<file path="config.mk">
export PLATFORM = asap7
export DESIGN_NAME = traffic_phase_scheduler
export DESIGN_NICKNAME = d
export VERILOG_FILES = /design/src/rtl/traffic_pkg.sv /design/src/rtl/traffic_phase_scheduler_release_pacer.sv /design/src/rtl/traffic_phase_scheduler.sv
export SDC_FILE = /design/constraint.sdc
export NUM_CORES = 1
export LEC_CHECK = 0
export BUFFER_PORTS_ARGS = -buffer_cell BUFx2_ASAP7_75t_R
export CAP_MARGIN = 25
export CORE_AREA = 1 1 9.5 9.7
export CORNER = BC
export DETAILED_ROUTE_END_ITERATION = 16
export DIE_AREA = 0 0 10.5 10.7
export GPL_ROUTABILITY_DRIVEN = 0
export PLACE_DENSITY_LB_ADDON = 0.12
export SLEW_MARGIN = 5
export SYNTH_ARGS = -nofsm -noshare
export SYNTH_HDL_FRONTEND = slang
export SYNTH_HIERARCHICAL = 1
export SYNTH_MINIMUM_KEEP_SIZE = 0
export SYNTH_SLANG_ARGS = --single-unit
</file>
<file path="constraint.sdc">
# times in ps, capacitances in fF
create_clock -name traffic_clk -period 440 [get_ports traffic_clk]
set_clock_uncertainty 20 [all_clocks]
set_input_delay 88 -clock traffic_clk [delete_from_list [all_inputs] [get_ports traffic_clk]]
set_output_delay 88 -clock traffic_clk [all_outputs]
set_load 5 [all_outputs]
</file>
<file path="src/rtl/traffic_pkg.sv">
// rtl/traffic_pkg.sv - light and phase types shared by the traffic phase scheduler
package traffic_pkg;

  typedef enum logic [1:0] {
    RED    = 2'd0,
    YELLOW = 2'd1,
    GREEN  = 2'd2
  } light_t;

  typedef enum logic [2:0] {
    NS_GREEN  = 3'd0,
    NS_YELLOW = 3'd1,
    RED_TO_EW = 3'd2,
    EW_GREEN  = 3'd3,
    EW_YELLOW = 3'd4,
    RED_TO_NS = 3'd5,
    WALK      = 3'd6
  } phase_t;

  localparam int WALK_TICKS = 10;

endpackage

</file>
<file path="src/rtl/traffic_phase_scheduler_release_pacer.sv">
// rtl/traffic_phase_scheduler_release_pacer.sv - paces one-car-per-interval decrement pulses for one approach
module release_pacer (
  input  logic       traffic_clk,
  input  logic       reset,
  input  logic       enable,
  input  logic       car_in_queue,
  input  logic [3:0] interval,
  output logic       dec_car
);

  logic [3:0] r_release_cnt;

  // Dropping enable clears the count, so each green starts a fresh interval.
  always_ff @(posedge traffic_clk) begin
    if (reset || !enable) begin
      r_release_cnt <= 4'd0;
      dec_car       <= 1'b0;
    end else if (r_release_cnt == interval - 4'd1) begin
      r_release_cnt <= 4'd0;
      dec_car       <= car_in_queue;
    end else begin
      r_release_cnt <= r_release_cnt + 4'd1;
      dec_car       <= 1'b0;
    end
  end

endmodule

</file>
<file path="src/rtl/traffic_phase_scheduler.sv">
// rtl/traffic_phase_scheduler.sv - two-approach light phase sequencer with queue release pulses
// Optional pedestrian walk phase enabled by macro PED_WALK_EN.
module traffic_phase_scheduler
  import traffic_pkg::*;
#(
  parameter int MIN_GREEN     = 8,
  parameter int MAX_GREEN     = 32,
  parameter int YELLOW_TICKS  = 4,
  parameter int ALL_RED_TICKS = 2,
  parameter int RELEASE_TICKS = 2,
  parameter int LONG_QUEUE    = 8
) (
  input  logic       traffic_clk,
  input  logic       reset,
  input  logic       ns_car_in_queue,
  input  logic [3:0] ns_queue_count,
  input  logic       ew_car_in_queue,
  input  logic [3:0] ew_queue_count,
  output logic [1:0] ns_light,
  output logic [1:0] ew_light,
  output logic       ns_dec_car,
  output logic       ew_dec_car,
  output logic [2:0] phase
`ifdef PED_WALK_EN
  ,
  input  logic       ped_req,
  output logic       walk
`endif
);

  localparam logic [7:0] MIN_LAST    = 8'(MIN_GREEN - 1);
  localparam logic [7:0] MAX_LAST    = 8'(MAX_GREEN - 1);
  localparam logic [7:0] YELLOW_LAST = 8'(YELLOW_TICKS - 1);
  localparam logic [7:0] RED_LAST    = 8'(ALL_RED_TICKS - 1);
  localparam logic [3:0] LONG_Q      = 4'(LONG_QUEUE);
  localparam logic [3:0] REL_IVL     = 4'(RELEASE_TICKS);
`ifdef PED_WALK_EN
  localparam logic [7:0] WALK_LAST   = 8'(WALK_TICKS - 1);
`endif

  phase_t     r_state;
  logic [7:0] r_phase_timer;
  logic       w_ns_exit;
  logic       w_ew_exit;
`ifdef PED_WALK_EN
  logic       r_ped_pending;
  logic       r_walk_to_ew;
`endif

  // A green yields only to a waiting opposing queue, and never before MIN_GREEN.
  assign w_ns_exit = (r_state == NS_GREEN) && (r_phase_timer >= MIN_LAST) && ew_car_in_queue &&
                     (!ns_car_in_queue || (ew_queue_count >= LONG_Q) || (r_phase_timer >= MAX_LAST));
  assign w_ew_exit = (r_state == EW_GREEN) && (r_phase_timer >= MIN_LAST) && ns_car_in_queue &&
                     (!ew_car_in_queue || (ns_queue_count >= LONG_Q) || (r_phase_timer >= MAX_LAST));

  always_ff @(posedge traffic_clk) begin
    if (reset) begin
      r_state       <= NS_GREEN;
      r_phase_timer <= 8'd0;
`ifdef PED_WALK_EN
      r_ped_pending <= 1'b0;
      r_walk_to_ew  <= 1'b0;
`endif
    end else begin
      r_phase_timer <= (r_phase_timer == 8'hFF) ? r_phase_timer : r_phase_timer + 8'd1;
`ifdef PED_WALK_EN
      if (ped_req) r_ped_pending <= 1'b1;
`endif
      case (r_state)
        NS_GREEN: if (w_ns_exit) begin
          r_state <= NS_YELLOW; r_phase_timer <= 8'd0;
        end
        NS_YELLOW: if (r_phase_timer == YELLOW_LAST) begin
          r_state <= RED_TO_EW; r_phase_timer <= 8'd0;
        end
        RED_TO_EW: if (r_phase_timer == RED_LAST) begin
          r_phase_timer <= 8'd0;
`ifdef PED_WALK_EN
          if (r_ped_pending) begin
            r_state <= WALK; r_walk_to_ew <= 1'b1; r_ped_pending <= 1'b0;
          end else
`endif
          r_state <= EW_GREEN;
        end
        EW_GREEN: if (w_ew_exit) begin
          r_state <= EW_YELLOW; r_phase_timer <= 8'd0;
        end
        EW_YELLOW: if (r_phase_timer == YELLOW_LAST) begin
          r_state <= RED_TO_NS; r_phase_timer <= 8'd0;
        end
        RED_TO_NS: if (r_phase_timer == RED_LAST) begin
          r_phase_timer <= 8'd0;
`ifdef PED_WALK_EN
          if (r_ped_pending) begin
            r_state <= WALK; r_walk_to_ew <= 1'b0; r_ped_pending <= 1'b0;
          end else
`endif
          r_state <= NS_GREEN;
        end
`ifdef PED_WALK_EN
        WALK: if (r_phase_timer == WALK_LAST) begin
          r_state <= r_walk_to_ew ? EW_GREEN : NS_GREEN; r_phase_timer <= 8'd0;
        end
`endif
        default: begin
          r_state <= NS_GREEN; r_phase_timer <= 8'd0;
        end
      endcase
    end
  end

  always_comb begin
    ns_light = RED;
    ew_light = RED;
    case (r_state)
      NS_GREEN:  ns_light = GREEN;
      NS_YELLOW: ns_light = YELLOW;
      EW_GREEN:  ew_light = GREEN;
      EW_YELLOW: ew_light = YELLOW;
      default: ;
    endcase
  end

  assign phase = r_state;
`ifdef PED_WALK_EN
  assign walk = (r_state == WALK);
`endif

  // Pacing stops on the exit-decision cycle so no pulse lands in yellow.
  release_pacer u_ns_pacer (
    .traffic_clk  (traffic_clk),
    .reset        (reset),
    .enable       ((r_state == NS_GREEN) && !w_ns_exit),
    .car_in_queue (ns_car_in_queue),
    .interval     (REL_IVL),
    .dec_car      (ns_dec_car)
  );

  release_pacer u_ew_pacer (
    .traffic_clk  (traffic_clk),
    .reset        (reset),
    .enable       ((r_state == EW_GREEN) && !w_ew_exit),
    .car_in_queue (ew_car_in_queue),
    .interval     (REL_IVL),
    .dec_car      (ew_dec_car)
  );

endmodule

</file>
<file path="asap7_excerpts/config.mk">
# Some lines of asap7/config.mk
# The design's config.mk overrides what is set with ?=.
export DONT_USE_CELLS          = *x1p*_ASAP7* *xp*_ASAP7*
export DONT_USE_CELLS          += SDF* ICG*
export MIN_ROUTING_LAYER       ?= M2
export MIN_CLK_ROUTING_LAYER   ?= M4
export MAX_ROUTING_LAYER       ?= M7
</file>
<file path="asap7_excerpts/tech.lef">
# Some lines of asap7/lef/asap7_tech_1x_201209.lef
LAYER M1
  TYPE ROUTING ;
  DIRECTION VERTICAL ;
  PITCH 0.036 ;
  WIDTH 0.018 ;
END M1
LAYER M2
  TYPE ROUTING ;
  DIRECTION HORIZONTAL ;
  WIDTH 0.018 ;
  PITCH 0.045 0.036 ;
END M2
LAYER M3
  TYPE ROUTING ;
  DIRECTION VERTICAL ;
  PITCH 0.036 ;
  WIDTH 0.018 ;
END M3
LAYER M4
  TYPE ROUTING ;
  DIRECTION HORIZONTAL ;
  PITCH 0.048 ;
  WIDTH 0.024 ;
END M4
LAYER M5
  TYPE ROUTING ;
  DIRECTION VERTICAL ;
  PITCH 0.048 ;
  WIDTH 0.024 ;
END M5
LAYER M6
  TYPE ROUTING ;
  DIRECTION HORIZONTAL ;
  PITCH 0.064 ;
  WIDTH 0.032 ;
END M6
LAYER M7
  TYPE ROUTING ;
  DIRECTION VERTICAL ;
  PITCH 0.064 ;
  WIDTH 0.032 ;
  TYPE ROUTING ;
  DIRECTION VERTICAL ;
END M7
# Some lines of asap7/lef/asap7sc7p5t_28_R_1x_220121a.lef
SITE asap7sc7p5t
  CLASS CORE ;
  SIZE 0.054 BY 0.270 ;
END asap7sc7p5t
</file>
<file path="asap7_excerpts/setRC.tcl">
# Some lines of asap7/setRC.tcl
# kohm/um and fF/um, for estimates until the routed wires are extracted.
set_layer_rc -layer M2 -resistance 4.62311E-02 -capacitance 1.84542E-01
set_layer_rc -layer M3 -resistance 3.63251E-02 -capacitance 1.53955E-01
set_layer_rc -layer M4 -resistance 2.03083E-02 -capacitance 1.89434E-01
set_layer_rc -layer M5 -resistance 1.93005E-02 -capacitance 1.71593E-01
set_layer_rc -layer M6 -resistance 1.18619E-02 -capacitance 1.76146E-01
set_layer_rc -layer M7 -resistance 1.25311E-02 -capacitance 1.47030E-01
set_wire_rc -signal -resistance 3.23151E-02 -capacitance 1.73323E-01
set_wire_rc -clock -resistance 5.13971E-02 -capacitance 1.44549E-01
</file>
<file path="asap7_excerpts/cells.lib">
/* Excerpt of the cell library that the flow read, with its values unchanged. It holds, for a
   selection of cell families, the type with the most instances after synthesis of the first run. It
   also covers part of the worst setup path after layout of the first run. Delay tables are given
   for some arcs of that path, cut to the rows and columns near its slews and loads. The other
   tables are samples, cut to their first index points. All files have the units and conditions of
   the first. Other cells, attributes and tables are omitted. */
/* asap7/lib/NLDM/asap7sc7p5t_INVBUF_RVT_FF_nldm_220122.lib.gz */
library (asap7sc7p5t_INVBUF_RVT_FF_nldm_211120) {
  delay_model : table_lookup;
  capacitive_load_unit (1,ff);
  leakage_power_unit : "1pW";
  time_unit : "1ps";
  voltage_unit : "1V";
  nom_temperature : 0;
  nom_voltage : 0.77;
  operating_conditions (PVT_0P77V_0C) {
    process : 1;
    temperature : 0;
    voltage : 0.77;
  }
  lu_table_template (delay_template_7x7_x1) {
    variable_1 : input_net_transition;
    variable_2 : total_output_net_capacitance;
  }
  cell (BUFx2_ASAP7_75t_R) {
    area : 0.0729;
    pin (Y) {
      direction : output;
      function : "A";
      timing () {
        related_pin : "A";
        timing_sense : positive_unate;
        timing_type : combinational;
        cell_rise (delay_template_7x7_x1) {
          index_1 ("5, 10, 20");
          index_2 ("1.44, 2.88, 5.76, 11.52");
          values ( \
            "12.833, 15.1458, 19.2469, 27.0069", \
            "14.375, 16.6819, 20.7855, 28.5441", \
            "17.1077, 19.4002, 23.4934, 31.2509" \
          );
        }
      }
    }
    pin (A) {
      direction : input;
      capacitance : 0.577042;
      rise_capacitance : 0.577042;
      fall_capacitance : 0.576706;
    }
  }
  cell (INVx1_ASAP7_75t_R) {
    area : 0.04374;
    leakage_power () {
      value : 32.6162;
    }
    pin (Y) {
      direction : output;
      function : "!A";
      timing () {
        related_pin : "A";
        timing_sense : negative_unate;
        timing_type : combinational;
        cell_rise (delay_template_7x7_x1) {
          index_1 ("10, 20, 40");
          index_2 ("0.72, 1.44, 2.88");
          values ( \
            "6.61307, 8.77241, 12.5882", \
            "8.68634, 11.5546, 16.0743", \
            "11.5826, 15.3862, 21.4407" \
          );
        }
        cell_fall (delay_template_7x7_x1) {
          index_1 ("10, 20, 40");
          index_2 ("1.44, 2.88");
          values ( \
            "7.93671, 11.3697", \
            "10.1602, 14.3589", \
            "13.0167, 18.6943" \
          );
        }
      }
    }
    pin (A) {
      direction : input;
      capacitance : 0.683716;
      rise_capacitance : 0.683678;
      fall_capacitance : 0.683716;
    }
  }
}
/* asap7/lib/NLDM/asap7sc7p5t_SIMPLE_RVT_FF_nldm_211120.lib.gz */
library (asap7sc7p5t_SIMPLE_RVT_FF_nldm_250407) {
  lu_table_template (delay_template_7x7) {
    variable_1 : input_net_transition;
    variable_2 : total_output_net_capacitance;
  }
  power_lut_template (power_template_7x7) {
    variable_1 : input_transition_time;
    variable_2 : total_output_net_capacitance;
  }
  cell (AND3x1_ASAP7_75t_R) {
    area : 0.08748;
    cell_leakage_power : 64.4823;
    leakage_power () {
      value : 64.4823;
    }
    pin (Y) {
      direction : output;
      function : "(A * B * C)";
    }
    pin (A) {
      direction : input;
      capacitance : 0.653322;
      rise_capacitance : 0.652422;
      fall_capacitance : 0.653322;
    }
    pin (B) {
      direction : input;
      capacitance : 0.612447;
      rise_capacitance : 0.612447;
      fall_capacitance : 0.601276;
    }
    pin (C) {
      direction : input;
      capacitance : 0.645417;
      rise_capacitance : 0.645417;
      fall_capacitance : 0.633478;
    }
  }
  cell (OR3x1_ASAP7_75t_R) {
    area : 0.08748;
    pin (Y) {
      direction : output;
      function : "(A) + (B) + (C)";
      timing () {
        related_pin : "B";
        timing_sense : positive_unate;
        timing_type : combinational;
        cell_fall (delay_template_7x7) {
          index_1 ("20, 40");
          index_2 ("1.44, 2.88");
          values ( \
            "25.0305, 29.2927", \
            "28.6273, 33.0291" \
          );
        }
      }
    }
    pin (A) {
      direction : input;
      capacitance : 0.653695;
      rise_capacitance : 0.653695;
      fall_capacitance : 0.652467;
    }
    pin (B) {
      direction : input;
      capacitance : 0.613187;
      rise_capacitance : 0.60146;
      fall_capacitance : 0.613187;
    }
    pin (C) {
      direction : input;
      capacitance : 0.646268;
      rise_capacitance : 0.633163;
      fall_capacitance : 0.646268;
    }
  }
  cell (XNOR2x2_ASAP7_75t_R) {
    area : 0.16038;
    cell_leakage_power : 154.365;
    leakage_power () {
      value : 154.365;
    }
    pin (Y) {
      direction : output;
      function : "(A * B) + (!A * !B)";
      internal_power () {
        related_pin : "B";
        rise_power (power_template_7x7) {
          index_1 ("5, 10");
          index_2 ("1.44, 2.88");
          values ( \
            "1.28126, 1.30148", \
            "1.26902, 1.28803" \
          );
        }
      }
    }
    pin (A) {
      direction : input;
      capacitance : 1.08224;
      rise_capacitance : 1.07583;
      fall_capacitance : 1.08224;
    }
    pin (B) {
      direction : input;
      capacitance : 1.01434;
      rise_capacitance : 1.01434;
      fall_capacitance : 0.918217;
    }
  }
}
/* asap7/lib/NLDM/asap7sc7p5t_SEQ_RVT_FF_nldm_220123.lib */
library (asap7sc7p5t_SEQ_RVT_FF_nldm_220123) {
  lu_table_template (delay_template_7x7) {
    variable_1 : input_net_transition;
    variable_2 : total_output_net_capacitance;
  }
  power_lut_template (passive_power_template_7x1) {
    variable_1 : input_transition_time;
  }
  cell (DFFHQNx1_ASAP7_75t_R) {
    area : 0.2916;
    leakage_power () {
      value : 150.698;
    }
    pin (QN) {
      direction : output;
      function : "IQN";
      timing () {
        related_pin : "CLK";
        timing_sense : non_unate;
        timing_type : rising_edge;
        cell_rise (delay_template_7x7) {
          index_1 ("20, 40");
          index_2 ("2.88, 5.76, 11.52");
          values ( \
            "46.6707, 55.7888, 71.7458", \
            "50.3807, 59.4977, 75.4545" \
          );
        }
      }
    }
    pin (CLK) {
      direction : input;
      capacitance : 0.52201;
      rise_capacitance : 0.517449;
      fall_capacitance : 0.52201;
      internal_power () {
        when : "(!D * !QN)";
        fall_power (passive_power_template_7x1) {
          index_1 ("5, 10");
          values ( \
            "0.729938, 0.724046" \
          );
        }
      }
    }
    pin (D) {
      direction : input;
      capacitance : 0.62135;
      rise_capacitance : 0.62135;
      fall_capacitance : 0.619256;
    }
    ff (IQN,IQNN) {
      clocked_on : "CLK";
      next_state : "!D";
    }
  }
}
</file>
-- Cells and area after synthesis of the first run, for the excerpt's cell types
- instances and area (cell type ; count ; area of all instances (um^2)):
    DFFHQNx1 ; 21 ; 6.124
    INVx1 ; 19 ; 0.831
    XNOR2x2 ; 13 ; 2.085
    AND3x1 ; 10 ; 0.875
    OR3x1 ; 9 ; 0.787
    BUFx2 ; 3 ; 0.219
    types not in the excerpt (30) ; 68 ; 8.369
    total ; 143 ; 19.289

-- Slew, load and delay along the final worst setup path of the first run
With extracted wires. A load is pins plus wire; the timer also models wire resistance, so a delay can differ from the table's value at that load.
- path type: flip-flop to output port
- clock arrival at the launching flip-flop: 34.5 ps
- arcs (cell type ; pins ; edges ; wire delay to the input (ps) ; slew at the input (ps) ; load (fF) ; arc delay (ps) ; output arrival (ps)):
    DFFHQNx1 ; CLK to QN ; rise to rise ; 0.0 ; 26.7 ; 4.39 ; 52.6 ; 87.1
    INVx1 ; A to Y ; rise to fall ; 0.1 ; 35.5 ; 2.68 ; 16.8 ; 104.0
    OR3x1 ; B to Y ; fall to fall ; 0.2 ; 21.6 ; 2.00 ; 26.9 ; 131.1
    INVx1 ; A to Y ; fall to rise ; 0.1 ; 16.1 ; 1.24 ; 9.7 ; 141.0
    BUFx2 ; A to Y ; rise to rise ; 0.1 ; 11.8 ; 5.19 ; 20.2 ; 161.2
- data arrival time: 161.7 ps
- required time: 332.0 ps
- slack: 170.3 ps

==> summary.md, run 1 <==
| Metric | Value |
|---|---|
| Status | finished, final reports clean |
| IO buf count | 14 |
| Worst Path Buf+Inv | 3 |
| Net count, final | 186 |
| GRT Total Usage | 0.0345 |
| Critical path's top delay family | flip-flops |
| Rows | 31 |
| Commonest cells after routing, fill and taps aside | 21 x DFFHQNx1, 19 x INVx1, 18 x BUFx2, 14 x TIELOx1, 13 x XNOR2x2 |
| HPWL Detailed | 238 um |
| Compound-cell area share of the yosys netlist | 0.187 |
| Worst reg2reg path depth | 6 |
| Antenna diodes | 0 |
| # setup viols final | 0 |
| Hold Buf Count CTS | 0 |
| M4 wire length | 16 um |
| DRT Pass-1 Iters | 2 |
| Routed wl M3 | ~140 um |
| Multi-input gate area | 11.6 um^2 |
| Vias in the first global route | 1169 |
| Final Util | 0.321 |
| Detailed-route DRC error count | 0 |
| Post-Synthesis Cell Area | 19.3 um^2 |
| Slew Viols, Final | 0 |
| Final-report hold violation count | 0 |
| VDD IR max | approximately 1500 uV |
| Die Area | 112 um^2 |
| Top sig layer | M5 |
| Crit path required time | 332 ps |
| Avg Inst Size Synth | 0.135 um^2 |
| Largest family of logic cells by synthesized area | simple AND/OR/NAND/NOR gates |
| Xor/xnor share of the synthesized area | 0.159 |
| Synth unique cells | 36 |
| Fmax | approximately 3700 MHz |
| Crit path cell chain | INVx1 -> OR3x1 -> INVx1 -> BUFx2 |
| Pin count of the biggest net entering global routing | 12 |
| Post-CTS setup buffers | 0 |
| Most common cell after layout, fill and taps aside | DFFHQNx1 |
| Setup Crit Path Kind | flop to output pin |
| CORE AREA | 70.5 um^2 |
| Tot Pwr | roughly 240 uW |
| CTS tree | built |
| Simple-Gate Fraction of Synth Area | 0.253 |
| Synth Warn # | 34 |
| Cts bufs inserted | 3 |
| DR iter-0 viols | 17 |
| Routed len/inst | 1.21 um |
| PD cells | 10500 nW/um^2 |
| WL final | 285 um |
| Largest stage delay, worst path | 53 ps |
| Vias/cell | ~5.1 |
| Worst setup EP type | output pin |
| Root Driver | BUFx2 |
| Clk pin slew, worst setup/hold paths | ~27 ps |
| Mapped Cells | 143 |
| DRT M2 WL | roughly 110 um |
| Hold Path Depth | 1 |
| Seq cells post-synth | 21 |
| Dominant synthesized flop cell | DFFHQNx1 |
| Layout area overhead | 17.2% |
| Crit-path slowest cell | DFFHQNx1 |
| Final period util | 0.613 |
| Seq/Total Area, Yosys | 0.317 |
| Sum Neg Setup Slack | 0 ps |
| Leak Pwr | between 0.01 and 0.015 uW |
| Worst slew pin tran | 59.4 ps |
| Adder-cell area share of the yosys netlist | 0 |
| Total area of sequential cells | between 6 and 7 um^2 |
| Tmin final | about 270 ps |
| Worst-case clock buffer depth | 2 |
| Fillers | 349 |
| RSZ-0062 raised after global routing | no |
| Antenna-violating nets left | 0 |
| CP most frequent cell | INVx1 |
| Die height | 10.7 um |
| Post-synthesis async set-or-reset flop share | 0 |
| WP depth | 4 |
| GRT overflow | 0 |
| Startpoint type of the worst setup path | flop |
| Starting Density | 0.274 |
| Post-CTS resize count | 0 |
| Worst Hold Class | flop to flop |
| Crit path max fanout | 6 |
| Data arrival, critical path | 162 ps |
| Die W | between 10 and 15 um |
| Clock Sinks | 21 |
| Clk Latency, worst-skew pair | 34 ps |
| Via Count | about 1200 |
| Max Cap Viol | 0 |
| Rel. slew slack | 0.814 |
| H-tree depth | 1 |
| Share of layout cells above drive strength 1 | 0.347 |
| First-pass GRT wire length | 504 um |
| Top Ports | 21 |
-- path summary, 6_finish.rpt --
| path | slack [ps] | from | endpoint |
|---|---|---|---|
| hold / removal | 23 | r_phase_timer[7]$_SDFF_PP0_ | r_phase_timer[7]$_SDFF_PP0_ |
| setup reg to reg | 192 | r_phase_timer[1]$_SDFF_PP0_ | phase[0]$_SDFFE_PP0P_ |
| setup / recovery | 170 | phase[2]$_SDFFE_PP0P_ | ew_light[1] |
| hold reg to reg | 23 | r_phase_timer[7]$_SDFF_PP0_ | r_phase_timer[7]$_SDFF_PP0_ |
-- power breakdown --
part | leakage [uW] | internal, uW | switching, uW
registers | 0.00344 | 88.6 | 17.9
logic | 0.00969 | 49.8 | 45.7
clock network | 0.000174 | 12.2 | 22.2
-- state kept, by name (all words and copies together) (netlist names) --
| register | count |
|---|---|
| r_phase_timer | 8 |
| u_ew_pacer/r_release_cnt | 4 |
| u_ns_pacer/r_release_cnt | 4 |
| phase | 3 |
| u_ew_pacer/dec_car | 1 |
| u_ns_pacer/dec_car | 1 |
-- cells in the mapped netlist, types with 2 or more instances --
library cell  number  area share
AND2x2             5       0.023
AND3x1            10       0.045
AND4x1             2       0.011
AND4x2             2       0.012
AO211x2            3       0.036
AO21x1             3       0.014
AOI211x1           2       0.018
AOI21x1            5       0.030
BUFx2              3       0.011
BUFx6f             2       0.015
DFFHQNx1          21        0.32
INVx1             19       0.043
NAND2x1            3       0.014
NAND3x1            3       0.025
NOR2x1             4       0.018
OA211x2            2       0.012
OA21x2             5       0.026
OAI21x1            4       0.024
OR2x2              3       0.014
OR3x1              9       0.041
OR3x2              2       0.011
XNOR2x2           13        0.11
XOR2x1             2       0.018
XOR2x2             4       0.033
-- cell families (layout without fill, tap and decap cells) --
kind of cell / Yosys count / count (layout)
and+or+nand+nor: 48 / 48
AOI/OAI and AO/OA: 27 / 27
buffers and inverters: 26 / 38
DFF: 21 / 21
xor gates and xnor gates: 19 / 19
other: 2 / 20
-- through the flow --
stage | setup slack [ps] | std cells | instance area (um^2) | hold WS (ps)
detailed placement | 192 | 231 | 22.3 | 21.9
CTS | 169 | 235 | 22.6 | 23.3
global placement | 191 | 231 | 22.3 | 21.0
finish | 170 | 235 | 22.6 | 23.2
global route | 162 | 235 | 22.6 | 25.7
floorplan | 211 | 161 | 20.1 | 19.7
-- layer usage --
layer	vias to the layer above	GRT usage
M6	0	0
M1	517	-
M3	49	0.0690
M7	-	0
M4	15	0.0105
M5	0	0.0157
M2	617	0.0729
-- layout make-up --
cell class | count | area share
multi-input cells | 94 | 0.512
flip-flops and latches | 21 | 0.271
well taps | 62 | 0.0800
repair buffers | 14 | 0.0452
inverters | 20 | 0.0406
tie cells | 20 | 0.0387
clock buffers | 4 | 0.0129
Note: power is estimated with default switching activity, not from simulation.
==> run 2: changes to the inputs <==
==> constraint.sdc (replaced) <==
# times in ps, capacitances in fF
create_clock -name traffic_clk -period 230 [get_ports traffic_clk]
set_clock_uncertainty 20 [all_clocks]
set_input_delay 46 -clock traffic_clk [delete_from_list [all_inputs] [get_ports traffic_clk]]
set_output_delay 46 -clock traffic_clk [all_outputs]
set_load 5 [all_outputs]
==> summary.md, run 2 (synthesis results as in run 1) <==
| Metric | Value |
|---|---|
| Status | finished, final reports clean (unchanged) |
| HPWL Detailed | 252 um (was 238 um) |
| Final period util | 0.965 |
| HP Start | ns_car_in_queue (was r_phase_timer[7]$_SDFF_PP0_) |
| Sw Ratio | 0.362 (was 0.363) |
| Die Area | 112 um^2 (unchanged) |
| Antenna-violating nets left | 0 (unchanged) |
| Vias in the first global route | 1235 (was 1169) |
| Max Cap Viol | 0 (unchanged) |
| Most flops, register | r_phase_timer (unchanged) |
| Endpoint, Worst Hold | u_ns_pacer/dec_car$_SDFF_PP0_ (was r_phase_timer[7]$_SDFF_PP0_) |
| CTS tree | built (unchanged) |
| Internal power | 296 uW (was 151 uW) |
| Reg2reg setup slack | 8 ps (was 192 ps) |
| Clk Latency, worst-skew pair | 35 ps (was 34 ps) |
| Tmin final | 222 ps |
| Fmax | 4510 MHz |
| Crit path max fanout | 6 (unchanged) |
| Worst reg2reg path depth | 6 (unchanged) |
| Root Driver | BUFx2 (unchanged) |
| GRT Total Usage | 0.0357 (was 0.0345) |
| Starting Density | 0.274 (unchanged) |
| Commonest cells after routing, fill and taps aside | 21 x DFFHQNx1, 19 x INVx1, 18 x BUFx2, 14 x TIELOx1, 13 x XNOR2x2 (unchanged) |
| Worst setup EP type | flop (was output pin) |
| Hold WS | 8.14 ps (was 23.2 ps) |
| R2r endpoint | r_phase_timer[1]$_SDFF_PP0_ (was phase[0]$_SDFFE_PP0P_) |
| DRT Pass-1 Iters | 2 (unchanged) |
| Hold Buf Count CTS | 0 (unchanged) |
| RR Startpoint | r_phase_timer[1]$_SDFF_PP0_ (unchanged) |
| Share of layout cells above drive strength 1 | 0.376 (was 0.347) |
| First-pass GRT wire length | 511 um (was 504 um) |
| Final instance area | 23.3 um^2 (was 22.6 um^2) |
| Vias/cell | 5.08 (was 5.10) |
| Clk pwr share | 0.144 (was 0.146) |
| Die W | 10.5 um (unchanged) |
| DRT M2 WL | 125 um (was 114 um) |
| Detailed-route DRC error count | 0 (unchanged) |
| Startpoint type of the worst setup path | flop (unchanged) |
| Biggest regs | r_phase_timer (8), u_ew_pacer/r_release_cnt (4), u_ns_pacer/r_release_cnt (4) (unchanged) |
| Gate power share | 0.435 (was 0.404) |
| Tot Pwr | 463 uW (was 236 uW) |
| Cts bufs inserted | 3 (unchanged) |
| Die height | 10.7 um (unchanged) |
| Crit path required time | 236 ps (was 332 ps) |
| Routed len/inst | 1.24 um (was 1.21 um) |
| Net count, final | 194 (was 186) |
| CORE AREA | 70.5 um^2 (unchanged) |
| WL final | 302 um (was 285 um) |
| M4 wire length | 11 um (was 16 um) |
| # setup viols final | 0 (unchanged) |
| H-tree depth | 1 (unchanged) |
| Clock Sinks | 21 (unchanged) |
| Switching power | 167 uW (was 85.8 uW) |
| Final-report hold violation count | 0 (unchanged) |
| Clk pin slew, worst setup/hold paths | 27 ps (about the same) |
| GRT overflow | 0 (unchanged) |
| Pin count of the biggest net entering global routing | 12 (unchanged) |
| Data arrival, critical path | 228 ps (was 162 ps) |
| IO buf count | 14 (unchanged) |
| Leak Pwr | 0.0144 uW (was 0.0133 uW) |
| RSZ-0062 raised after global routing | no (unchanged) |
| Final Util | 0.330 (was 0.321) |
| Routed wl M3 | 152 um (was 141 um) |
| Largest register FFs | 8 (unchanged) |
| Layout area overhead | 20.8% (was 17.2%) |
| Rows | 31 (unchanged) |
| CP startpoint | r_phase_timer[1]$_SDFF_PP0_ (was phase[2]$_SDFFE_PP0P_) |
| Hold Path Depth | 3 (was 1) |
| Slew Viols, Final | 0 (unchanged) |
| Most common cell after layout, fill and taps aside | DFFHQNx1 (unchanged) |
| Worst slew pin tran | 46.8 ps (was 59.4 ps) |
| Fillers | 347 (was 349) |
| Top Ports | 21 (unchanged) |
| DR iter-0 viols | 20 (was 17) |
| Sum Neg Setup Slack | 0 ps (unchanged) |
| Via Count | 1235 (was 1198) |
| Power share of the sequential group | 0.421 (was 0.451) |
| VDD IR max | 3370 uV (was 1540 uV) |
| Worst Hold Class | primary input to flop (was flop to flop) |
| Setup Crit Path Kind | flop to flop (was flop to output pin) |
| Antenna diodes | 0 (unchanged) |
| Post-CTS resize count | 0 (unchanged) |
| Rel. slew slack | 0.854 (was 0.814) |
| Dpl cell area | 22.9 um^2 (was 22.3 um^2) |
| Worst-case clock buffer depth | 2 (unchanged) |
| PD cells | 19900 nW/um^2 (was 10500 nW/um^2) |
## run 2: area by class of cell
class / instances / area [um^2] / area share
tie: 20 / 0.875 / 0.0375
multi-input combinational: 94 / 11.6 / 0.496
timing repair buffer: 22 / 1.72 / 0.0738
clock buffer: 4 / 0.292 / 0.0125
tap: 62 / 1.81 / 0.0776
inverter: 20 / 0.919 / 0.0394
sequential: 21 / 6.12 / 0.263
## run 2: per-stage QoR
stage | worst slack (ps) | instances
after CTS | 4.65 | 243
after floorplan | 9.31 | 161
final | 8.05 | 243
after global placement | 8.37 | 238
after global routing | 1.48 | 243
after detailed placement | 7.52 | 238
## run 2: timing repair
item | in CTS | in global routing
setup buffers | 1 | 0
pin swaps | 0 | 1
cloned | 0 | 0
endpoints found under the setup margin | 1 | 1
## run 2: per-layer routing
metal  track usage  up-vias  part of all wire
M7               0        -                 0
M6               0        0                 0
M5          0.0191        0             0.043
M4          0.0108       14             0.036
M3          0.0735       36              0.50
M2          0.0706      653              0.41
M1               -      532                 -
## run 2: how the worst max path moves through the flow
stage               slack (ps)                          end  cells after the start
floorplan                    9        phase[2]$_SDFFE_PP0P_                      6
global placement             8  r_phase_timer[1]$_SDFF_PP0_                      6
detailed placement           8  r_phase_timer[1]$_SDFF_PP0_                      6
CTS                          5  r_phase_timer[1]$_SDFF_PP0_                      6
global route                 1  r_phase_timer[1]$_SDFF_PP0_                      6
finish                       8  r_phase_timer[1]$_SDFF_PP0_                      6
## run 2: power by group through the flow
stage	Sequential (uW)	Clock, uW	Combinational [uW]
global placement	201	0	202
finish	195	66.7	201
CTS	195	69.8	202
global route	197	73.6	210
floorplan	192	0	187
detailed placement	201	0	202
## run 2: critical path, stage by stage (launching register included)
cell and delay, ps:
DFFHQNx1 42, OR5x1 48, BUFx3 23, OR3x1 25
OR2x2 26, AND3x1 18, AOI211x1 9
